==> config.mk <==
export PLATFORM = ihp-sg13g2
export DESIGN_NAME = bram_stream_reader
export DESIGN_NICKNAME = d
export VERILOG_FILES = /design/src/rtl/bram_stream_reader.sv
export SDC_FILE = /design/constraint.sdc
export NUM_CORES = 1
export LEC_CHECK = 0
export ABC_AREA = 1
export BUFFER_PORTS_ARGS = -buffer_cell sg13g2_buf_2
export CORE_MARGIN = 20
export CORE_UTILIZATION = 57
export DETAILED_ROUTE_END_ITERATION = 16
export HOLD_SLACK_MARGIN = 0.08
export PLACE_DENSITY = 0.86
export SYNTH_ARGS = -nofsm -noshare
export SYNTH_HDL_FRONTEND = slang
export SYNTH_SLANG_ARGS = --single-unit
==> constraint.sdc <==
create_clock -name clk -period 2.2 [get_ports clk]
set_input_delay 0.55 -clock clk [delete_from_list [all_inputs] [get_ports clk]]
set_output_delay 0.55 -clock clk [all_outputs]
set_load 0.05 [all_outputs]
==> src/rtl/bram_stream_reader.sv <==
// bram_stream_reader: streams a programmed RAM address range out on valid/ready through a 2-entry buffer
module bram_stream_reader #(
  parameter int WIDTH = 16,
  parameter int DEPTH = 1024,
  localparam int AW = $clog2(DEPTH)
) (
  input  logic             clk,
  input  logic             rst_n,
  input  logic             start,
  input  logic [AW-1:0]    base_addr,
  input  logic [AW:0]      length,
  output logic             busy,
  output logic             done,
  output logic             ram_rd_en,
  output logic [AW-1:0]    ram_addr,
  input  logic [WIDTH-1:0] ram_rdata,
  output logic             m_valid,
  output logic [WIDTH-1:0] m_data,
  output logic             m_last,
  input  logic             m_ready
);
  typedef enum logic [1:0] {IDLE, READ, DRAIN} state_t;
  localparam logic [AW:0] ONE = (AW+1)'(1);
  state_t           r_state;
  logic [AW:0]      r_len, r_issued, r_sent;
  logic [AW-1:0]    r_addr;
  logic [WIDTH-1:0] r_buf [2];
  logic             r_wptr, r_rptr, r_inflight, r_done;
  logic [1:0]       r_count;
  logic             w_pop, w_issue;
  logic [AW:0]      w_last_idx;
  logic [2:0]       w_pending;
  logic [AW-1:0]    w_addr_nxt;
  assign w_last_idx = r_len - ONE;
  assign w_pop      = m_valid & m_ready;
  // words already committed to the buffer after this cycle's pop; never underflows since pop needs count>0
  assign w_pending  = {1'b0, r_count} + {2'b0, r_inflight} - {2'b0, w_pop};
  assign w_issue    = (r_state == READ) & (w_pending < 3'd2);
  assign w_addr_nxt = (r_addr == AW'(DEPTH - 1)) ? '0 : r_addr + AW'(1);
  assign ram_rd_en  = w_issue;
  assign ram_addr   = r_addr;
  assign m_valid    = r_count != 2'd0;
  assign m_data     = r_buf[r_rptr];
  assign m_last     = m_valid & (r_sent == w_last_idx);
  assign busy       = r_state != IDLE;
  assign done       = r_done;
  // transfer FSM, RAM address generation and read-latency absorbing buffer
  always_ff @(posedge clk or negedge rst_n) begin
    if (!rst_n) begin
      r_state    <= IDLE;
      r_len      <= '0;
      r_issued   <= '0;
      r_sent     <= '0;
      r_addr     <= '0;
      r_buf[0]   <= '0;
      r_buf[1]   <= '0;
      r_wptr     <= 1'b0;
      r_rptr     <= 1'b0;
      r_inflight <= 1'b0;
      r_done     <= 1'b0;
      r_count    <= '0;
    end else begin
      r_done     <= 1'b0;
      r_inflight <= w_issue;
      r_count    <= r_count + {1'b0, r_inflight} - {1'b0, w_pop};
      if (r_inflight) begin
        r_buf[r_wptr] <= ram_rdata;
        r_wptr        <= ~r_wptr;
      end
      if (w_pop) begin
        r_rptr <= ~r_rptr;
        r_sent <= r_sent + ONE;
      end
      if (w_issue) begin
        r_addr   <= w_addr_nxt;
        r_issued <= r_issued + ONE;
      end
      case (r_state)
        IDLE: if (start) begin
          if (length == '0) r_done <= 1'b1;
          else begin
            r_state  <= READ;
            r_len    <= length;
            r_addr   <= base_addr;
            r_issued <= '0;
            r_sent   <= '0;
          end
        end
        READ:    if (w_issue && r_issued == w_last_idx) r_state <= DRAIN;
        DRAIN:   if (w_pop && m_last) begin
          r_state <= IDLE;
          r_done  <= 1'b1;
        end
        default: r_state <= IDLE;
      endcase
    end
  end
endmodule

==> summary.txt, run 1 <==
largest family of logic cells by synthesized area: simple AND/OR/NAND/NOR gates
clk sinks: 83
number of fill cells in the layout: 592
worst vdd ir: 14.29 mV
share of cells above drive strength 1: 20.83%
first-pass GRT wire length: 20740 um
final hold violations: 0
final hold slack: 0.2903 ns
P_leak: 288.5 nW
Total Die Area: 24030 sq um
worst skew pair latency: 0.33 ns
final period utilization: 101.6%
DRT Pass-1 Iters: 4
most frequent cells in the layout: dfrbpq_1, buf_2, nand2_1, inv_1, nor2_1
R2R setup slack: 0.48 ns
vias in the first global route: 3378
Die Wd: 155.0 um
mux share of post-synthesis cell area: 5.776%
crit start category: flip-flop
synthesized area per cell: 16.53 sq um
hold buffers post-CTS: 0
outcome: complete, but fails checks
gr ovfl total: 0
Slew @ Worst Pin: 0.2600 ns
Final ANT Viol Nets: 0
total CTS buffers: 17
P&R area growth vs syn: 17.02%
mean number of vias per cell: 5.635
clock buffer depth: 2
slew margin rel.: 89.63%
PwrDens: 726.6 nW/um^2
antenna violations before repair: 0
Netlist cell types: 26
Row Count: 29
count of final max-slew check failures: 0
CTS H-tree depth: 4
post-synthesis cell area: 7539 sq um
crit path time final: 2.234 ns
Initial DRC Count: 121
drt drc: 0
diode count: 0
setup TNS: -0.03434 ns
register area share after synthesis: 53.94%
Setup Skew: 0.004042 ns
drt wl/cell: 22.35 um
routed via count: 3274
leading cell type in the layout, fill and taps excluded: dfrbpq_1
placed instance area: 8259 sq um
# IOs: 72
Final setup viols: 1
Synth Net Count: 497
fin worst setup slack: -0.03434 ns
Starting Density: 59.95%
CTS tree: done
largest net degree at the start of global routing: 17
failing checks: max-fanout violations, negative setup slack
max-fanout violation count: 1
core area: 12580 sq um
number of synthesized register bits: 83
Mapped Cells: 456
clock slew at reported path FFs: 0.04 ns
GRT Total Usage: 7.554%
TAP cells: 0
RSZ-0062 raised after global routing: true
Worst R2R Start: r_count[0]$_DFF_PN0_
kind of critical path: reg -> out
WL final: 12990 um
final net count: 611
reg2reg path depth: 14
xor and xnor area share after synthesis: 6.161%
Worst Path Max Fanout: 3
Max Cap Viol: 0
GP Congestion: 0.5329
HPWL after DPL: 10130 um
Worst EP arrival: 1.68 ns
Critical Path Sink: m_last
FF-to-FF End: r_sent[10]$_DFF_PN0_
hold crit path type: reg -> reg
compound-gate portion of the synthesized area: 5.945%
critical path startpoint: r_len[1]$_DFFE_PN0P_
buffers added on ports: 71
Yosys warnings: 1
Root Buffer: buf_4
Simple-Gate Fraction of Synth Area: 22.05%
Finished Cell Area: 8822 sq um
Req. time, crit path: 1.65 ns
Die Y: 155.0 um
fmax: 447.6 MHz
CP Capture Type: output pin
Place WS: 0.1515 ns
==> power by group <==
part	switching, mW	internal (mW)	total, mW
clock	0.402	0.566	0.968
sequential	0.281	2.93	3.21
combinational	1.37	0.863	2.23
total	2.05	4.36	6.41
==> cells by family after synthesis <==
kind of cell           count (synthesis)
flip-flops                            83
XOR/XNOR                              32
AND/OR/NAND/NOR                      197
buffers and inverters                 71
AO/OA/AOI/OAI                         49
multiplexers                          24
==> metal layers <==
metal / global-route usage, % / wire length (um) / share of wire (%)
Metal5: 0 / 0 / 0
Metal2: 19.75 / 7034 / 54
Metal3: 11.48 / 5655 / 44
Metal4: 0 / 297 / 2.3
==> cell usage after synthesis <==
| cell type | n | area share, % |
|---|---|---|
| nand4_1 | 7 | 1.0 |
| nor2b_1 | 2 | 0.24 |
| nor3_2 | 5 | 1.1 |
| buf_4 | 1 | 0.19 |
| nand2b_2 | 2 | 0.39 |
| dfrbpq_1 | 83 | 54 |
| nand2_1 | 68 | 6.5 |
| nor2_2 | 8 | 1.2 |
| nor4_1 | 2 | 0.29 |
| nor2_1 | 51 | 4.9 |
| nand3b_1 | 1 | 0.17 |
| a21o_1 | 1 | 0.17 |
| xnor2_1 | 23 | 4.4 |
| xor2_1 | 9 | 1.7 |
| nand2_2 | 5 | 0.72 |
| inv_1 | 53 | 3.8 |
| a21oi_1 | 10 | 1.2 |
| and2_1 | 2 | 0.24 |
| nand2b_1 | 7 | 0.84 |
| buf_8 | 2 | 0.63 |
| o21ai_1 | 38 | 4.6 |
| buf_1 | 14 | 1.3 |
| nor3_1 | 26 | 3.1 |
| nand3_1 | 11 | 1.3 |
| mux2_1 | 24 | 5.8 |
| inv_4 | 1 | 0.14 |
==> worst min-delay path by stage <==
stage                  startpoint  depth (start not counted)                 end
2_1_floorplan  r_wptr$_DFFE_PN0P_                          1  r_wptr$_DFFE_PN0P_
3_3_place_gp   r_wptr$_DFFE_PN0P_                          1  r_wptr$_DFFE_PN0P_
3_5_place_dp   r_wptr$_DFFE_PN0P_                          1  r_wptr$_DFFE_PN0P_
4_1_cts        r_wptr$_DFFE_PN0P_                          1  r_wptr$_DFFE_PN0P_
5_1_grt        r_wptr$_DFFE_PN0P_                          1  r_wptr$_DFFE_PN0P_
6_report       r_wptr$_DFFE_PN0P_                          1  r_wptr$_DFFE_PN0P_
==> critical path: stages, from the launching register on <==
cell,delay (ns)
dfrbpq_2,0.19
nor2_2,0.07
nand4_1,0.16
nor3_2,0.14
nand2b_2,0.11
nor2_2,0.08
nand2b_2,0.08
xnor2_1,0.14
and2_1,0.10
nor2_2,0.07
and2_1,0.11
buf_8,0.09
==> per-stage QoR <==
stage	total power, mW	utilization, %	cells
finish	6.410	70.15	581
global route	6.720	70.15	581
CTS	6.422	69.93	579
detailed placement	5.416	65.68	543
global placement	5.324	65.68	543
floorplan	4.851	-	456
==> flip-flops by register name, summed over array words and instances (netlist names) <==
name / count
r_issued: 11
r_sent: 11
r_rptr: 1
r_len: 11
r_count: 2
r_state: 2
r_wptr: 1
r_buf: 32
r_inflight: 1
ram_addr: 10
done: 1
==> area by class of cell <==
type	instances	area (sq um)	share of cell area, %
timing repair buffer	112	963.4	10.92
sequential	83	4072	46.15
clock inverter	13	70.76	0.8021
clock buffer	17	391.9	4.443
multi-input combinational	302	3021	34.25
inverter	54	303.0	3.435
==> what timing repair did <==
| action | 4_1_cts | 5_1_grt |
|---|---|---|
| setup buffers | 6 | 2 |
| endpoints found under the setup margin | 1 | 1 |
| gates cloned | 0 | 0 |
| gates resized for setup | 7 | 4 |
| pin swaps | 7 | 6 |
Note: power is estimated with default switching activity, not from simulation.
==> run 2: changes to the inputs <==
- REMOVE_ABC_BUFFERS: unset -> 1
==> summary.txt, run 2 (same netlist as run 1, synthesis figures left out) <==
outcome: complete, but fails checks
failing checks: max-fanout violations, negative setup slack
Starting Density: 59.95%
most frequent cells in the layout: dfrbpq_1, buf_2, nand2_1, inv_1, nor2_1
Root Buffer: buf_4
share of cells above drive strength 1: 21.29%
share of power burned in registers: 49.8%
leading cell type in the layout, fill and taps excluded: dfrbpq_1
R2R setup slack: 0.46 ns
P&R area growth vs syn: 17.71%
Req. time, crit path: 1.65 ns
worst skew pair latency: 0.34 ns
Clock Power Share: 15.0%
reg2reg path depth: 11
buffers added on ports: 71
PwrDens: 727.1 nW/um^2
Max Cap Viol: 0
Largest register FFs: 32
Row Count: 29
clk sinks: 83
hold crit path type: reg -> reg
clock buffer depth: 2
Total Die Area: 24030 sq um
kind of critical path: reg -> out
antenna violations before repair: 0
mean number of vias per cell: 5.695
DRT Pass-1 Iters: 4
Biggest register: r_buf
placed instance area: 8270 sq um
Comb pwr share: 35.2%
count of final max-slew check failures: 0
Setup Skew: 0.002304 ns
crit path time final: 2.209 ns
hold_sp: r_wptr$_DFFE_PN0P_
max-fanout violation count: 1
Worst EP arrival: 1.66 ns
FF-to-FF End: r_issued[10]$_DFF_PN0_
HPWL after DPL: 10260 um
Layout Cells excl Fill: 587
total CTS buffers: 17
clock slew at reported path FFs: 0.04 ns
Final setup viols: 1
Hold Path End: r_wptr$_DFFE_PN0P_
Worst R2R Start: r_count[0]$_DFF_PN0_
# IOs: 72
drt drc: 0
vias in the first global route: 3323
final hold slack: 0.2870 ns
fmax: 452.6 MHz
hold buffers post-CTS: 0
Net Sw Frac: 32.05%
Finished Cell Area: 8874 sq um
CTS tree: done
fin worst setup slack: -0.009422 ns
hold path depth: 1
P_leak: 290.7 nW
core area: 12580 sq um
Register Area: 4072 sq um
Die Y: 155.0 um
CTS H-tree depth: 4
diode count: 0
final period utilization: 100.4%
drt wl/cell: 22.49 um
WL final: 13200 um
slew margin rel.: 89.94%
GP Congestion: 0.5198
final net count: 617
TAP cells: 0
final hold violations: 0
Initial DRC Count: 153
Switch Pwr: 2.068 mW
post-placement cell count: 544
internal power: 4.384 mW
number of fill cells in the layout: 579
largest net degree at the start of global routing: 17
worst vdd ir: 16.70 mV
first-pass GRT wire length: 20940 um
gr ovfl total: 0
Slew @ Worst Pin: 0.2523 ns
routed via count: 3343
CP Capture Type: output pin
GRT Total Usage: 7.771%
overall power: 6.453 mW
Final ANT Viol Nets: 0
Worst Path Max Fanout: 3
RSZ-0062 raised after global routing: true
crit start category: flip-flop
Die Wd: 155.0 um
Multi-input gate area: 3025 sq um
-- run 2: cell count changes in the layout (fill, tap and decap cells not counted) --
cell | before | now
buf_1 | 37 | 41
nand2_1 | 66 | 65
buf_2 | 74 | 76
inv_1 | 64 | 63
nand2_2 | 7 | 8
inv_2 | 2 | 3
-- run 2: power by group through the flow --
stage	Sequential (mW)	Clock [mW]	Combinational, mW
2_1_floorplan	3.31	0	1.47
3_3_place_gp	3.21	0	2.13
3_5_place_dp	3.23	0	2.19
4_1_cts	3.21	0.987	2.25
5_1_grt	3.26	1.04	2.46
6_report	3.21	0.967	2.27
-- run 2: metrics by stage --
step	util, %	setup TNS (ns)	setup WS [ns]
2_1_floorplan	-	0	0.1454
3_3_place_gp	65.76	0	0.2142
3_5_place_dp	65.76	0	0.09950
4_1_cts	70.18	-0.02719	-0.02719
5_1_grt	70.57	-0.1363	-0.1363
6_report	70.57	-0.009422	-0.009422
-- run 2: worst max-delay path by stage --
| stage | startpoint | endpoint | depth (start not counted) |
|---|---|---|---|
| after floorplan | start | ram_addr[2]$_DFF_PN0_ | 5 |
| after global placement | m_ready | r_issued[10]$_DFF_PN0_ | 11 |
| after detailed placement | m_ready | r_issued[10]$_DFF_PN0_ | 11 |
| after CTS | r_len[1]$_DFFE_PN0P_ | m_last | 13 |
| after global routing | r_len[1]$_DFFE_PN0P_ | m_last | 11 |
| final | r_len[1]$_DFFE_PN0P_ | m_last | 11 |
-- run 2: area by class of cell --
| cell class | count | share of cell area [%] |
|---|---|---|
| Inverter | 54 | 3.435 |
| Sequential cell | 83 | 45.88 |
| Clock buffer | 17 | 4.416 |
| Clock inverter | 13 | 0.7974 |
| Multi-Input combinational cell | 302 | 34.08 |
| Timing Repair Buffer | 118 | 11.39 |
-- run 2: metal layers --
metal | vias to the layer above | global-route usage (%) | routed length [um]
Metal5 | - | 0 | 0
Metal4 | 0 | 0.1156 | 263
Metal3 | 59 | 11.99 | 5771
Metal2 | 1499 | 19.96 | 7166
Metal1 | 1785 | - | -
-- run 2: critical path, cell delays in order (launching register included) --
cell and delay (ns):
dfrbpq_2 0.19, nor2_2 0.07, nand4_1 0.16, nor3_2 0.13, nand2b_2 0.10, nor2_2 0.08, nand2b_2 0.08, xnor2_1 0.13
nor2_1 0.08, nor2_2 0.09, and2_1 0.12, buf_8 0.09
-- run 2: timing repair --
| item | in CTS | in global routing |
|---|---|---|
| resized for setup | 6 | 8 |
| endpoints found under the setup margin | 1 | 1 |
| setup buffers | 9 | 4 |
| pin swaps | 5 | 8 |
==> run 3: changes to the inputs <==
- ABC_AREA: 1 -> unset
- CORE_MARGIN: 20 -> unset
- CORE_UTILIZATION: 57 -> 58
- PLACE_DENSITY: 0.86 -> 0.87
==> summary.txt, run 3 <==
final hold violations: 0
setup TNS: 0 ns
core area: 13890 sq um
mean number of vias per cell: 6.327
P&R area growth vs syn: 12.89%
clk sinks: 83
Yosys warnings: 1
final net count: 565
WL final: 14090 um
Die Y: 153.9 um
cell with the most instances after synthesis: dfrbpq_1
Setup Skew: 0.004195 ns
max-fanout violation count: 1
Worst Path Max Fanout: 6
DRT Pass-1 Iters: 4
Total Die Area: 23700 sq um
P_leak: 356.0 nW
CP Capture Type: output pin
PwrDens: 742.4 nW/um^2
routed via count: 3385
Initial DRC Count: 160
drt drc: 0
outcome: complete, but fails checks
first-pass GRT wire length: 21660 um
top_reg_cell synth: dfrbpq_1
number of fill cells in the layout: 632
leading cell type in the layout, fill and taps excluded: dfrbpq_1
Die Wd: 153.9 um
CTS H-tree depth: 4
fmax: 462.3 MHz
share of cells above drive strength 1: 21.12%
total CTS buffers: 17
diode count: 0
worst vdd ir: 15.90 mV
register area share after synthesis: 49.56%
RSZ-0062 raised after global routing: true
worst skew pair latency: 0.33 ns
most frequent cells after synthesis: dfrbpq_1, mux2_1, nor2_1
vias in the first global route: 3418
Largest register FFs: 32
Root Buffer: buf_4
buffers added on ports: 71
Final setup viols: 0
gr ovfl total: 0
DR WL Metal4: 380 um
kind of critical path: reg -> out
Layout Cells excl Fill: 535
Starting Density: 59.06%
R2R setup slack: 0.75 ns
# IOs: 72
Metal2 WL: 7730 um
Metal3 routed WL: 5978 um
most frequent cells in the layout: dfrbpq_1, buf_2, mux2_1, buf_1, nor2_1
number of synthesized register bits: 83
Req. time, crit path: 1.65 ns
Max Cap Viol: 0
Slew @ Worst Pin: 0.3424 ns
Mapped Cells: 421
clock slew at reported path FFs: 0.03 ns
clock buffer depth: 2
final hold slack: 0.2886 ns
top cell type's share of synthesized area: 49.56%
GRT Total Usage: 7.942%
crit start category: flip-flop
count of final max-slew check failures: 0
Place WS: 0.2543 ns
TAP cells: 0
largest net degree at the start of global routing: 17
drt wl/cell: 26.33 um
Final ANT Viol Nets: 0
failing checks: max-fanout violations
CTS tree: done
crit path time final: 2.163 ns
post-synthesis cell area: 8205 sq um
Area contributors post-synth: dfrbpq_1, mux2_1, xor2_1, xnor2_1, nand4_1
Worst EP arrival: 1.61 ns
Biggest register: r_buf
Netlist cell types: 38
hold crit path type: reg -> reg
antenna violations before repair: 0
slew margin rel.: 86.35%
overall power: 6.877 mW
synthesized area per cell: 19.49 sq um
fin worst setup slack: 0.03698 ns
post-placement cell count: 493
HPWL after DPL: 10470 um
final period utilization: 98.32%
largest area contributor in the netlist: dfrbpq_1
hold buffers post-CTS: 0
Row Count: 31
GP Congestion: 0.5024
==> run 3: cell count changes after synthesis, moves of 6 or more <==
| cell | delta |
|---|---|
| nand2_1 | -45 |
| inv_1 | -44 |
| mux2_1 | +38 |
| nor2_1 | -23 |
| nor3_1 | -21 |
| o21ai_1 | -19 |
| xor2_1 | +18 |
| nand4_1 | +14 |
| nor2b_1 | +11 |
| nor2_2 | -7 |
| and3_1 | +6 |
| buf_1 | +6 |
==> run 3: metrics by stage <==
stage	cell area, sq um	utilization (%)
floorplan	7766	-
global placement	8660	62.34
detailed placement	8660	62.34
CTS	9170	66.01
global route	9263	66.67
finish	9263	66.67
==> run 3: metal layers <==
| metal | GRT usage (%) | share of wire (%) | up-vias |
|---|---|---|---|
| Metal5 | 0 | 0 | - |
| Metal4 | 0.1159 | 2.7 | 0 |
| Metal3 | 12.01 | 42 | 56 |
| Metal2 | 20.69 | 55 | 1582 |
| Metal1 | - | - | 1747 |
==> run 3: worst paths after layout <==
path / from / end / cells after the start
max: r_len[5]$_DFFE_PN0P_ / m_last / 6
min: r_wptr$_DFFE_PN0P_ / r_wptr$_DFFE_PN0P_ / 1
max reg2reg: r_len[5]$_DFFE_PN0P_ / r_state[1]$_DFFE_PN0P_ / 6
min reg2reg: r_wptr$_DFFE_PN0P_ / r_wptr$_DFFE_PN0P_ / 1
max in group asynchronous: rst_n / r_len[5]$_DFFE_PN0P_ / 4
min in group asynchronous: rst_n / r_len[10]$_DFFE_PN0P_ / 1
==> run 3: area by class of cell <==
class	count	area, sq um	area share (%)
clock buffers	17	391.9	4.231
clock inverters	13	70.76	0.7640
inverters	11	63.50	0.6856
multi-input cells	294	3647	39.37
flip-flops and latches	83	4072	43.96
repair buffers	117	1018	10.99
==> run 3: cells by family (layout without fill, tap and decap cells) <==
| family | Yosys count | count (layout) | share of synthesized area [%] |
|---|---|---|---|
| DFF | 83 | 83 | 49.56 |
| buffers and inverters | 44 | 158 | 6.126 |
| muxes | 65 | 65 | 14.44 |
| AOI/OAI and AO/OA | 38 | 38 | 4.533 |
| xor gates and xnor gates | 48 | 48 | 8.492 |
| and+or+nand+nor | 143 | 143 | 16.85 |
==> run 3: critical path, cell delays in order (launching register included) <==
cell,delay (ns)
dfrbpq_1,0.25
nor4_2,0.28
nand3b_1,0.25
or3_1,0.19
and3_2,0.11
and3_1,0.10
buf_8,0.10
==> run 3: repair_timing <==
action / in CTS / in global routing
setup buffers: 5 / 7
setup endpoints to repair: 1 / 1
pin swaps: 3 / 5
resized for setup: 2 / 7
==> run 3: power by group <==
part | switching, mW | internal, mW | total (mW)
sequential | 0.423 | 2.94 | 3.37
clock | 0.392 | 0.565 | 0.958
combinational | 1.37 | 1.18 | 2.55
total | 2.19 | 4.69 | 6.88
